$ cat config.mk
export PLATFORM = ihp-sg13g2
export DESIGN_NAME = acc_stream_driver
export DESIGN_NICKNAME = d
export VERILOG_FILES = /design/src/rtl/acc_stream_driver.sv
export SDC_FILE = /design/constraint.sdc
export NUM_CORES = 1
export LEC_CHECK = 0
export ABC_AREA = 1
export BUFFER_PORTS_ARGS = -buffer_cell sg13g2_buf_4
export CAP_MARGIN = 20
export CORE_MARGIN = 22
export CORE_UTILIZATION = 50
export DETAILED_ROUTE_END_ITERATION = 7
export HOLD_SLACK_MARGIN = 0.05
export PLACE_DENSITY = 0.87
export SLEW_MARGIN = 20
export SYNTH_ARGS = -nofsm -noshare
export SYNTH_HDL_FRONTEND = slang
export SYNTH_SLANG_ARGS = --single-unit
$ cat constraint.sdc
create_clock -name clk -period 1.7 [get_ports clk]
set_input_delay 0.34 -clock clk [delete_from_list [all_inputs] [get_ports clk]]
set_output_delay 0.34 -clock clk [all_outputs]
set_load 0.01 [all_outputs]
$ cat src/rtl/acc_stream_driver.sv
// rtl/acc_stream_driver.sv - frame sequencer driving the signed accumulator core and emitting frame sums
// Optional ACC_DRV_CLEAR_CHECK_EN: sticky err_o when the accumulator is nonzero right after a clear.
module acc_stream_driver #(
  parameter int DIN_WIDTH  = 32,
  parameter int DOUT_WIDTH = 32,
  parameter int COUNT_W    = 16,
  parameter int ACC_LAT    = 1
) (
  input  logic                         clk,
  input  logic                         rst_n,
  input  logic                         s_valid_i,
  output logic                         s_ready_o,
  input  logic signed [DIN_WIDTH-1:0]  s_data_i,
  input  logic                         s_last_i,
  output logic                         acc_en_o,
  output logic                         acc_clear_o,
  output logic signed [DIN_WIDTH-1:0]  acc_data_o,
  input  logic signed [DOUT_WIDTH-1:0] acc_result_i,
  output logic                         m_valid_o,
  input  logic                         m_ready_i,
  output logic signed [DOUT_WIDTH-1:0] m_sum_o,
  output logic [COUNT_W-1:0]           m_count_o,
  output logic                         err_o
);

  localparam int DRAIN_W = 3;

  typedef enum logic [1:0] {
    ST_CLR,
    ST_ACCUM,
    ST_DRAIN
  } state_t;

  state_t               state_q, state_d;
  logic [DRAIN_W-1:0]   drain_q, drain_d;
  logic [COUNT_W-1:0]   beat_q, beat_d;
  logic                 beat;
  logic                 capture;
  logic                 m_accept;

  assign s_ready_o = (state_q == ST_ACCUM);
  assign beat      = s_valid_i && s_ready_o;
  assign m_accept  = m_valid_o && m_ready_i;
  // Capture only once the result has settled and the single output slot is free or freeing.
  assign capture   = (state_q == ST_DRAIN) && (drain_q == '0) && (!m_valid_o || m_ready_i);

  always_ff @(posedge clk or negedge rst_n) begin
    if (!rst_n) begin
      state_q <= ST_CLR;
      drain_q <= '0;
      beat_q  <= '0;
    end else begin
      state_q <= state_d;
      drain_q <= drain_d;
      beat_q  <= beat_d;
    end
  end

  always_comb begin
    state_d = state_q;
    drain_d = drain_q;
    beat_d  = beat_q;
    case (state_q)
      ST_CLR: begin
        beat_d  = '0;
        state_d = ST_ACCUM;
      end
      ST_ACCUM: begin
        if (beat) begin
          beat_d = beat_q + COUNT_W'(1);
          if (s_last_i) begin
            drain_d = DRAIN_W'(ACC_LAT);
            state_d = ST_DRAIN;
          end
        end
      end
      ST_DRAIN: begin
        if (drain_q != '0) begin
          drain_d = drain_q - DRAIN_W'(1);
        end else if (capture) begin
          state_d = ST_CLR;
        end
      end
      default: state_d = ST_CLR;
    endcase
  end

  always_ff @(posedge clk or negedge rst_n) begin
    if (!rst_n) begin
      acc_en_o    <= 1'b0;
      acc_clear_o <= 1'b0;
      acc_data_o  <= '0;
    end else begin
      acc_en_o    <= beat;
      acc_clear_o <= (state_q == ST_CLR);
      if (beat) begin
        acc_data_o <= s_data_i;
      end
    end
  end

  // Capture wins over accept so a waiting frame is replaced without a bubble.
  always_ff @(posedge clk or negedge rst_n) begin
    if (!rst_n) begin
      m_valid_o <= 1'b0;
      m_sum_o   <= '0;
      m_count_o <= '0;
    end else if (capture) begin
      m_valid_o <= 1'b1;
      m_sum_o   <= acc_result_i;
      m_count_o <= beat_q;
    end else if (m_accept) begin
      m_valid_o <= 1'b0;
    end
  end

`ifdef ACC_DRV_CLEAR_CHECK_EN
  logic clear_seen_q;

  always_ff @(posedge clk or negedge rst_n) begin
    if (!rst_n) begin
      clear_seen_q <= 1'b0;
      err_o        <= 1'b0;
    end else begin
      clear_seen_q <= acc_clear_o;
      if (clear_seen_q && (acc_result_i != '0)) begin
        err_o <= 1'b1;
      end
    end
  end
`else
  assign err_o = 1'b0;
`endif

endmodule

==> run summary, run 1 <==
For the worst-case vdd ir drop, the log shows 11.3 mV. The number of top-level pins is 154. The tools report the final hold violation count as 0. By instance count, the cell type seen most on the critical path is sg13g2_nand2_2. Of all nets on the critical path, the largest fanout is 4. In this run the tool buffered the top-level ports with 152 buffer cells. The tools report the hold path endpoint as acc_data_o[27]$_DFFE_PN0P_.

The master of the slowest instance on the critical path was sg13g2_dfrbpq_1. The design draws 7.70 mW. The clock tree synthesis step divided the H-tree into 4 levels. The number of nets in the synthesized netlist is 392.

Measured against the total synthesized area, the mux share comes to 15.5%. Dividing total power by cell area gives a power density of 740 nW/um^2. The buffering stage count on the worst path with inverters included works out to 0.

The run gives 143 as the starting DRC count in detailed routing. By area, the combinational part of the netlist is dominated by multiplexers. Max-cap violations in this run came to 0.

Across the whole layout, storage elements account for 5090 um^2. After detailed routing, the number of vias per cell comes to 5.75. The pin count of the biggest net entering global routing came out at 17.

Worst flop-to-flop path endpoint: beat_q[15]$_DFFE_PN0P_. The die span in y is 167 um. On the final layout, the worst clock skew is 3.56 ps. For the initial antenna violation count, the log shows 0. On the worst path, the slowest cell contributes a delay of 210 ps. The critical path class is reg2reg.

The number of cells on the worst hold path came out at 2. The post-synthesis instance area was 7510 um^2. Clock latency on the worst-skew pair, taken at its later pin, is 340 ps. The run gives 4 as the number of iterations in the first detailed-routing pass.

After clock tree synthesis, the clock-pin slew on the worst setup and hold paths is 40 ps. The die covers 27700 um^2. Setup violations remaining at the end of the flow were counted as 0. Leaving out fill and tap cells, the most frequent cell in the layout is sg13g2_buf_4.

The signed area change from the synthesized netlist to the final layout was 38.6%; the number of sinks driven by the clock tree was 104. The final antenna diode count was 0; the clock buffer count from CTS was 17. The static leakage is 369 nW.

The filler cells instantiated in the layout total 624. The fraction of the mapped netlist area in simple logic gates is 7.25%. The share of the clock period used by the worst path after layout is 94.2%. The fraction of final layout cells sized beyond drive strength 1 is 34.2%, and the total wirelength of the detailed-routed design is 16200 um. The sum of overflow across all layers after global routing came out at 0.

The worst setup path is captured at a flip-flop. The start point of the worst hold path is s_data_i[27]. The effective utilization at floorplan is 50.7%.

The flow ran to the end, but the final reports show violations. The tools report the library cell used as clock root buffer as sg13g2_buf_4. The clock period could shrink to 1600 ps. The first-pass GRT wire length is 24700 um. At the end of the flow, the number of nets in the layout was 595. STA classifies the critical path startpoint as a flip-flop. The class of the tightest hold or removal check was in2reg.

During tapcell insertion the tool placed 0 well taps. TritonCTS built the clock tree. The tools report the total of warnings raised by yosys as 1.

Critical register-to-register path startpoint: beat_q[1]$_DFFE_PN0P_. The logs give 1 for the number of max-fanout violations in the final report and 90.3% for the relative max-transition margin. Floorplan die width: 167 um. The post-detailed-placement half-perimeter wirelength is 13200 um, and the arrival time at the worst endpoint is 1820 ps. The run gives 3059 as the total number of vias.

The via count of the first global-routing pass was 3270; the final routed DRC violation total was 0. Worst reg2reg path depth: 11. The logs give 0 for the count of final max-slew check failures and 2120 um^2 for the area of combinational cells with multiple inputs. The checks that failed: max-fanout violations. The tools report the count of mapped cells out of synthesis as 323. At the end of routability-driven placement, the weighted congestion stood at 0.586.

The share of the Yosys chip area taken by registers is 67.9%. The average detailed-routed wire length per instance works out to 30.4 um. The upper clock frequency limit is 625 MHz, and the critical path required time is 1920 ps.

In the layout the commonest cells are sg13g2_buf_4, sg13g2_dfrbpq_1, sg13g2_mux2_1. Setup repair after global routing left no endpoint under its margin. The number of library cell types mapped by synthesis was 19. The tools report the total global routing track utilization as 8.00%.

The parity-gate share of the synthesized area counting xor and xnor cells is 0%. The floorplan has 32 rows. The post-synthesis average cell area is 23.2 um^2. The number of nets with antenna violations after routing came out at 0. The maximum count of clock buffers along a single path is 2, and the setup TNS after final layout is 0 ps. The gate family responsible for the most delay along the worst path was simple AND/OR/NAND/NOR gates. At the pin with the least slew margin, the transition time is 243 ps.

After synthesis the netlist holds a flip-flop and latch count of 104. The floorplan step defined a core boundary enclosing 14800 um^2. Walking the worst path, the cells encountered are nand2_2 -> nor3_2 -> nand3_1 -> nor3_2 -> nand4_1 -> nor3_2 -> nand3_1 -> nand2_2 -> nand2_2 -> nand2_2 -> nand2_1. The setup check on the worst reg-to-reg path leaves a slack of 100 ps. The synthesized netlist devotes 5.46% of its cell area to compound gates.
==> worst max-delay path by stage <==
| stage | start | to | cells after the start |
|---|---|---|---|
| floorplan | beat_q[1]$_DFFE_PN0P_ | beat_q[15]$_DFFE_PN0P_ | 11 |
| finish | beat_q[1]$_DFFE_PN0P_ | beat_q[15]$_DFFE_PN0P_ | 11 |
| detailed placement | beat_q[1]$_DFFE_PN0P_ | beat_q[15]$_DFFE_PN0P_ | 11 |
| global placement | beat_q[1]$_DFFE_PN0P_ | beat_q[15]$_DFFE_PN0P_ | 11 |
| global route | beat_q[0]$_DFFE_PN0P_ | beat_q[15]$_DFFE_PN0P_ | 11 |
| CTS | beat_q[1]$_DFFE_PN0P_ | beat_q[15]$_DFFE_PN0P_ | 11 |
==> state kept, by name, indices dropped and copies added, names as in the netlist <==
register / flops
m_sum_o: 32
acc_data_o: 32
acc_en_o: 1
m_count_o: 16
state_q: 2
beat_q: 16
m_valid_o: 1
drain_q: 3
acc_clear_o: 1
==> synthesized netlist by cell type <==
| library cell | instances | area share [%] |
|---|---|---|
| sg13g2_o21ai_1 | 35 | 4.2 |
| sg13g2_nor2_1 | 10 | 0.97 |
| sg13g2_buf_1 | 13 | 1.3 |
| sg13g2_nand2_2 | 4 | 0.58 |
| sg13g2_nand3b_1 | 2 | 0.34 |
| sg13g2_inv_1 | 30 | 2.2 |
| sg13g2_tielo | 1 | 0.097 |
| sg13g2_nand2_1 | 27 | 2.6 |
| sg13g2_a21oi_1 | 9 | 1.1 |
| sg13g2_nand3_1 | 13 | 1.6 |
| sg13g2_buf_2 | 1 | 0.12 |
| sg13g2_buf_4 | 1 | 0.19 |
| sg13g2_mux2_1 | 64 | 15 |
| sg13g2_a22oi_1 | 1 | 0.14 |
| sg13g2_nor3_2 | 3 | 0.65 |
| sg13g2_inv_2 | 1 | 0.097 |
| sg13g2_dfrbpq_1 | 104 | 68 |
| sg13g2_nand4_1 | 2 | 0.29 |
| sg13g2_nand2b_1 | 2 | 0.24 |
==> what timing repair did <==
action,4_1_cts,5_1_grt
endpoints found under the hold margin,0,0
endpoints found under the setup margin,0,4
resized for setup,0,0
setup buffers,0,8
hold buffers,0,0
==> kinds of logic (layout without fill, tap and decap cells) <==
| group | after synthesis | count (layout) |
|---|---|---|
| simple gates | 63 | 63 |
| mux | 64 | 64 |
| other cells | 1 | 1 |
| compound gates | 45 | 45 |
| flops | 104 | 104 |
| buf+inv | 46 | 255 |
==> per-stage QoR <==
stage                     instances  utilization (%)  hold WS, ps  cell area (um^2)  worst slack, ps
after floorplan                 323                -          252              7510              305
after global placement          499             66.9          264              9910              188
after detailed placement        499             66.9          279              9910             23.1
after CTS                       524             69.9          175             10300             22.2
after global routing            532             70.2          155             10400             11.0
final                           532             70.2          191             10400             99.2
==> worst register-to-register path, stage delays in order, from the launching register on <==
cell and delay (ps):
sg13g2_dfrbpq_1 210, sg13g2_nand2_2 90, sg13g2_nor3_2 130, sg13g2_nand3_1 160
sg13g2_nor3_2 140, sg13g2_nand4_1 200, sg13g2_nor3_2 210, sg13g2_nand3_1 160
sg13g2_nand2_2 60, sg13g2_nand2_2 50, sg13g2_nand2_2 30, sg13g2_nand2_1 40
==> area by class of cell <==
class	count	area share (%)
clock buffers	17	3.77
flip-flops and latches	104	49.0
clock inverters	8	0.419
multi-input cells	172	20.3
inverters	31	1.64
tie cells	1	0.0698
repair buffers	199	24.8
==> report_power, final <==
group	switching, mW	internal [mW]
Combinational	0.703	1.12
Clock	0.586	0.725
Sequential	0.272	4.30
Total	1.56	6.14
==> routing by layer <==
layer,vias to the layer above,wire (um),global-route usage (%)
Metal4,2,157,0
Metal3,42,6880,12.2
Metal1,1584,-,-
Metal5,-,0,0
Metal2,1431,9120,20.9
Power figures use the tool's default switching activity.
==> inputs of run 2 (changes only) <==
--- a/config.mk
+++ b/config.mk
@@ -6,10 +6,13 @@
 export NUM_CORES = 1
 export LEC_CHECK = 0
 export ABC_AREA = 1
+export ABC_CLOCK_PERIOD_IN_PS = 1700
 export BUFFER_PORTS_ARGS = -buffer_cell sg13g2_buf_4
 export CAP_MARGIN = 20
+export CORE_ASPECT_RATIO = 1.25
 export CORE_MARGIN = 22
 export CORE_UTILIZATION = 50
+export CTS_CLUSTER_SIZE = 5
 export DETAILED_ROUTE_END_ITERATION = 7
 export HOLD_SLACK_MARGIN = 0.05
 export PLACE_DENSITY = 0.87
==> run summary, run 2 (synthesized netlist as in run 1, its figures left out) <==
The flow ran to the end, but the final reports show violations. The final reports fail on max-fanout violations. The maximum count of clock buffers along a single path came out at 2 (unchanged).

The post-detailed-placement half-perimeter wirelength was 12800 um (-2.8%). The logs give 55 um (-65%) for the amount of wire on Metal4 after detailed routing and 6340 um (-7.8%) for the Metal3 wire length. The tools report the critical path required time as 1930 ps (about the same). The placer's final routability congestion estimate is 0.567 (-3.2%). The worst-path maximum fanout is 5 (+1). The number of nets with antenna violations after routing is 0 (unchanged), and the clock network latency to the later pin of the worst-skew pair is 340 ps (about the same). The number of levels in the clock H-tree was 4 (unchanged); the worst-case vdd ir drop was 5.85 mV (-48%). The effective utilization at floorplan was 50.4% (-0.30 points). Setup TNS after final layout: 0 ps (unchanged). The average detailed-routed wire length per instance came out at 29.2 um (-3.9%). Setup repair after global routing left no endpoint under its margin. The pin count of the biggest net entering global routing is 17 (unchanged), and the final period demand of the worst path is 1550 ps (-52.1 ps). The tools report the number of instances resized during post-cts repair as 0 (unchanged).

Power density over the cells: 739 nW/um^2 (-0.15%). The minimum setup slack among reg-to-reg paths is 150 ps (+50 ps), and the number of sinks driven by the clock tree is 104 (unchanged). The clock buffer count from CTS was 17 (unchanged). In the layout the commonest cells are sg13g2_buf_4, sg13g2_dfrbpq_1, sg13g2_mux2_1. The arrival time at the worst endpoint was 1770 ps (-50 ps). The tools report the total routed wire length on the Metal2 layer as 8970 um (-1.7%).

The utilization after layout was 69.4% (-0.81 points). The number of well-tap cells placed was 0 (unchanged); the core outline area was 14900 um^2 (+0.59%). The filler cell count in the final layout was 641 (+2.7%). Number of max-fanout violations in the final report: 1 (unchanged).

The tools report the count of final setup violators as 0 (unchanged). The max-capacitance violation count was 0 (unchanged). The top routing layer in use was Metal4. The share of the clock period used by the worst path after layout is 91.1% (-3.1 points).

STA classifies the critical path endpoint as a flip-flop. The floorplan die width is 154 um (-7.8%). Number of top-level pins: 154 (unchanged).

The total number of vias was 2908 (-4.9%); the total power was 7.64 mW (-0.73%). The signed area change from the synthesized netlist to the final layout works out to 37.8%. The worst setup path is launched from a flip-flop. The detail-routed via count per cell works out to 5.53 (-3.9%). The final routed DRC violation total was 0 (unchanged); the minimum hold slack was 185 ps (-6.58 ps). The count of final max-slew check failures was 0 (unchanged); the initial antenna violation count was 0 (unchanged). By startpoint and endpoint, the worst setup path is classified as reg2reg. The starting DRC count in detailed routing came out at 115 (-20%).

The worst setup skew after layout was 3.31 ps (-0.243 ps). The measured slew at the worst slew-check pin is 230 ps (-12.8 ps), and the sum of overflow across all layers after global routing is 0 (unchanged). For the relative max-transition margin, the log shows 90.8% (+0.51 points). The final cell area excluding filler cells is 10300 um^2 (-0.57%).

The total global routing track utilization was 7.77% (-0.24 points); the die area was 27800 um^2 (+0.24%). The tools report the library cell used as clock root buffer as sg13g2_buf_4. The fraction of final layout cells sized beyond drive strength 1 was 34.4% (+0.20 points); the instance area after placement was 9900 um^2 (about the same). Die span in y: 181 um (+8.7%). Number of port buffers: 152 (unchanged). Upper clock frequency limit: 646 MHz (+3.4%). Leaving out fill and tap cells, the most frequent cell in the layout is sg13g2_buf_4. The first-pass GRT wire length is 23500 um (-5.0%), and the placement row count is 36 (+13%). The clock transition at the registers of the reported paths came out at 40 ps (about the same). The quantity of hold-fixing buffers added after cts is 0 (unchanged), and the final hold violation count is 0 (unchanged). Via count of the first global-routing pass: 3209 (-1.9%). The worst hold path belongs to the class in2reg. Total wirelength of the detailed-routed design: 15400 um (-4.9%).

The net count reported at finish came out at 589 (-1.0%). The final antenna diode count was 0 (unchanged). The run gives 4 (unchanged) as the number of iterations in the first detailed-routing pass. The static leakage came out at 378 nW (+2.4%). TritonCTS built the clock tree.

The total setup buffers inserted after CTS came out at 0 (unchanged). The largest registers in the layout are acc_data_o x32, m_sum_o x32.
[run 2: cell count changes in the layout (fill, tap and decap cells not counted), sizes merged]
cell,change
buf,-6
[run 2: cell type report]
cell class / count / area (um^2) / area share, %
inverters: 31 / 171 / 1.65
flip-flops and latches: 104 / 5090 / 49.3
repair buffers: 193 / 2520 / 24.3
tie cells: 1 / 7.26 / 0.0702
clock buffers: 17 / 392 / 3.79
multi-input cells: 172 / 2120 / 20.5
clock inverters: 8 / 43.5 / 0.421
[run 2: path summary, 6_finish.rpt]
kind                                        start                    endpoint  cells after the start
min                                  s_data_i[24]  acc_data_o[24]$_DFFE_PN0P_                      2
min in group asynchronous                   rst_n   m_count_o[11]$_DFFE_PN0P_                      1
max in group asynchronous                   rst_n     m_sum_o[12]$_DFFE_PN0P_                      3
min reg2reg                state_q[1]$_DFFE_PN0P_      state_q[0]$_DFFE_PN0P_                      1
max                         beat_q[0]$_DFFE_PN0P_      beat_q[15]$_DFFE_PN0P_                      9
max reg2reg                 beat_q[0]$_DFFE_PN0P_      beat_q[15]$_DFFE_PN0P_                      9
[run 2: report_power, final]
part / switching, mW / internal (mW) / total [mW]
Sequential: 0.261 / 4.30 / 4.56
Combinational: 0.682 / 1.11 / 1.79
Clock: 0.567 / 0.725 / 1.29
[run 2: through the flow]
step	worst slack, ps	instances
finish	151	526
CTS	165	526
floorplan	305	323
global route	10.9	526
global placement	266	501
detailed placement	193	501
[run 2: per-layer routing]
metal | global-route usage, % | vias to the layer above
Metal1 | - | 1582
Metal2 | 20.9 | 1311
Metal3 | 11.3 | 15
Metal4 | 0.0328 | 0
Metal5 | 0 | -
[run 2: worst max-delay path, cell delays in order, from the launching register on]
cell and delay [ps]:
sg13g2_dfrbpq_1 210, sg13g2_nand2_2 80, sg13g2_nor3_2 130, sg13g2_nand3_1 170, sg13g2_nor3_2 150, sg13g2_nand4_1 170, sg13g2_nor3_2 180, sg13g2_nand3_1 150
sg13g2_nand3b_1 130, sg13g2_nand2_1 50
==> inputs of run 3 (changes only) <==
--- a/config.mk
+++ b/config.mk
@@ -6,16 +6,16 @@
 export NUM_CORES = 1
 export LEC_CHECK = 0
 export ABC_AREA = 1
-export ABC_CLOCK_PERIOD_IN_PS = 1700
+export ABC_CLOCK_PERIOD_IN_PS = 1300
 export BUFFER_PORTS_ARGS = -buffer_cell sg13g2_buf_4
 export CAP_MARGIN = 20
 export CORE_ASPECT_RATIO = 1.25
 export CORE_MARGIN = 22
-export CORE_UTILIZATION = 50
+export CORE_UTILIZATION = 45
 export CTS_CLUSTER_SIZE = 5
 export DETAILED_ROUTE_END_ITERATION = 7
 export HOLD_SLACK_MARGIN = 0.05
-export PLACE_DENSITY = 0.87
+export PLACE_DENSITY = 0.83
 export SLEW_MARGIN = 20
 export SYNTH_ARGS = -nofsm -noshare
 export SYNTH_HDL_FRONTEND = slang
==> constraint.sdc (replaced) <==
create_clock -name clk -period 1.3 [get_ports clk]
set_input_delay 0.26 -clock clk [delete_from_list [all_inputs] [get_ports clk]]
set_output_delay 0.26 -clock clk [all_outputs]
set_load 0.01 [all_outputs]
==> run summary, run 3 (synthesized netlist as in run 1, its figures left out) <==
In the final layout, the registers with the most flip-flops are acc_data_o x32, m_sum_o x32. Class of the tightest hold or removal check: in2reg. TritonCTS built the clock tree. The signal on the critical path passes through inv_1 -> nor3_2 -> buf_1 -> nand3_1 -> nor3_2 -> nand4_1 -> nor3_2 -> nand3_1 -> nand2_2 -> buf_1 -> a22oi_1. The total wirelength of the detailed-routed design was 16300 um (+6.2%); the detail-routed via count per cell was 5.62 (+1.6%). The flow ran to the end, but the final reports show violations. The checks that failed: max-fanout violations, negative setup slack. For the final hold violation count, the log shows 0 (unchanged). The switching power share of the total is 19.5% (-0.26 points), and the post-detailed-placement half-perimeter wirelength is 13100 um (+2.0%).

The number of nets with antenna violations after routing was 0 (unchanged); the measured slew at the worst slew-check pin was 225 ps (-5.18 ps). The run gives 7.55% (-0.22 points) as the total global routing track utilization. The logs give 0 (unchanged) for the number of well-tap cells placed and 1 (unchanged) for the number of max-fanout violations in the final report.

The run gives 5 (+5) as the count of final setup violators. The run gives -88.5 ps (-282 ps) as the worst slack at placement. Setup repair after global routing could not meet its margin everywhere.

The worst setup path is captured at a flip-flop. The floorplan die width came out at 160 um (+3.9%). The initial antenna violation count came out at 0 (unchanged).

Critical path class: reg2reg. The fraction of final layout cells sized beyond drive strength 1 works out to 37.3% (+2.9 points). The first-pass GRT wire length is 25200 um (+7.4%). For the setup TNS after final layout, the log shows -521 ps (-521 ps).

The placement row count came out at 38 (+5.6%). The run gives 0 (unchanged) as the max-capacitance violation count. Sequential share of power: 53.1% (-6.6 points). Power density over the cells: 1020 nW/um^2 (+38%). Leaving out fill and tap cells, the most frequent cell in the layout is sg13g2_buf_4. Share of the clock period used by the worst path after layout: 111% (+20 points).

The library cells used most frequently in the layout, excluding fill and tap cells, are sg13g2_buf_4, sg13g2_dfrbpq_1, sg13g2_mux2_1. The run gives 0.587 (+3.5%) as the placer's final routability congestion estimate. The total number of vias was 3084 (+6.1%); the count of final max-slew check failures was 0 (unchanged).

The run gives 454 nW (+20%) as the static leakage. The via count of the first global-routing pass was 3442 (+7.3%); the final cell area excluding filler cells was 11000 um^2 (+6.4%). The die span in y is 188 um (+4.1%). For the worst-case vdd ir drop, the log shows 9.61 mV (+64%).

The fraction of Metal4 tracks used by global routing is 0.392% (+0.36 points). The most numerous cell type found on the critical path is sg13g2_nor3_2. The tools report the Metal2 capacity usage during global routing as 20.3% (-0.62 points). Core outline area: 16500 um^2 (+11%).

The buffering stage count on the worst path with inverters included works out to 3 (+3). The logs give 17 (unchanged) for the pin count of the biggest net entering global routing and 2 (unchanged) for the maximum count of clock buffers along a single path. The layer flagged by global routing as most heavily used is Metal2.

The signed area change from the synthesized netlist to the final layout was 46.6%. The arrival time at the worst endpoint is 1600 ps (-170 ps). The switching power of the nets was 2.20 mW (+45%); the die area was 30100 um^2 (+8.1%).

The run gives 17 (unchanged) as the clock buffer count from CTS. The tools report the number of iterations in the first detailed-routing pass as 4 (unchanged). The instance area after placement was 10000 um^2 (+1.3%); the number of port buffers was 152 (unchanged). The minimum hold slack was 158 ps (-26.9 ps). The logs give 290 ps (-50 ps) for the clock network latency to the later pin of the worst-skew pair and 549 (+4.4%) for the final cell count without fillers.

The final antenna diode count was 0 (unchanged); the cell internal power dissipation was 9.06 mW (+48%). The critical path required time is 1460 ps (-470 ps). For the number of top-level pins, the log shows 154 (unchanged). The tools report the clock network fraction of total power as 25.1% (+8.2 points). Sum of overflow across all layers after global routing: 0 (unchanged). The Metal3 routing resource usage after global routing was 10.7% (-0.54 points); the starting DRC count in detailed routing was 224 (+95%). The tree is rooted in a sg13g2_buf_8.

The cell family contributing the most delay on the critical path is simple AND/OR/NAND/NOR gates. The clock transition at the registers of the reported paths came out at 30 ps (about the same). The final period demand of the worst path was 1440 ps (-106 ps). The run gives 8.11 ps (+4.79 ps) as the worst setup skew after layout. The total power was 11.3 mW (+47%); the final critical-path setup slack was -143 ps (-294 ps). The tools report the net count reported at finish as 606 (+2.9%). The upper clock frequency limit was 693 MHz (+7.3%).

The run gives 4 (unchanged) as the number of levels in the clock H-tree. Average detailed-routed wire length per instance: 29.7 um (+1.8%). The relative max-transition margin is 91.0% (+0.21 points). The master of the slowest instance on the critical path was sg13g2_dfrbpq_1.

The highest cell delay on the worst timing path was 180 ps (-30 ps). The worst-path maximum fanout works out to 2 (-3). The run gives 66.5% (-2.9 points) as the utilization after layout. The combinational power share was 21.8% (-1.6 points); the final routed DRC violation total was 0 (unchanged). The instance count after placement with tap cells included is 504 (+0.60%), and the effective utilization at floorplan is 45.4% (-5.0 points).

Startpoint type of the worst setup path: a flip-flop. The number of sinks driven by the clock tree was 104 (unchanged).
run 3: final timing paths:
check	startpoint	slack, ps	depth (start not counted)	to
setup / recovery	beat_q[3]$_DFFE_PN0P_	-140	11	beat_q[14]$_DFFE_PN0P_
min in group asynchronous	rst_n	190	1	m_count_o[15]$_DFFE_PN0P_
max in group asynchronous	rst_n	660	3	m_sum_o[9]$_DFFE_PN0P_
hold / removal	s_data_i[26]	160	2	acc_data_o[26]$_DFFE_PN0P_
hold reg to reg	drain_q[2]$_DFFE_PN0P_	290	2	drain_q[2]$_DFFE_PN0P_
setup reg to reg	beat_q[3]$_DFFE_PN0P_	-140	11	beat_q[14]$_DFFE_PN0P_
run 3: timing repair:
| item | CTS | global route |
|---|---|---|
| setup buffers | 15 | 6 |
| hold buffers | 0 | 0 |
| setup endpoints to repair | 4 | 10 |
| hold endpoints to repair | 0 | 0 |
| gates resized for setup | 1 | 8 |
| pin swaps | 7 | 9 |
run 3: layout make-up:
| class | instances | area (um^2) |
|---|---|---|
| Fill cell | 736 | 5540 |
| Sequential cell | 104 | 5100 |
| Timing Repair Buffer | 210 | 2750 |
| Multi-Input combinational cell | 172 | 2140 |
| Clock buffer | 23 | 793 |
| Inverter | 31 | 171 |
| Clock inverter | 8 | 43.5 |
| Tie cell | 1 | 7.26 |
run 3: per-layer routing:
layer / vias up / wire (um) / part of all wire (%)
Metal1: 1619 / - / -
Metal2: 1405 / 9460 / 58
Metal3: 60 / 6450 / 40
Metal4: 0 / 408 / 2.5
Metal5: - / 0 / 0
run 3: power by group through the flow:
stage          sequential (mW)  clock, mW  combinational, mW
2_1_floorplan             6.11          0              0.759
3_3_place_gp              6.00          0               2.37
3_5_place_dp              6.03          0               2.43
4_1_cts                   5.99       2.87               2.48
5_1_grt                   6.06       3.00               2.64
6_report                  5.98       2.83               2.45
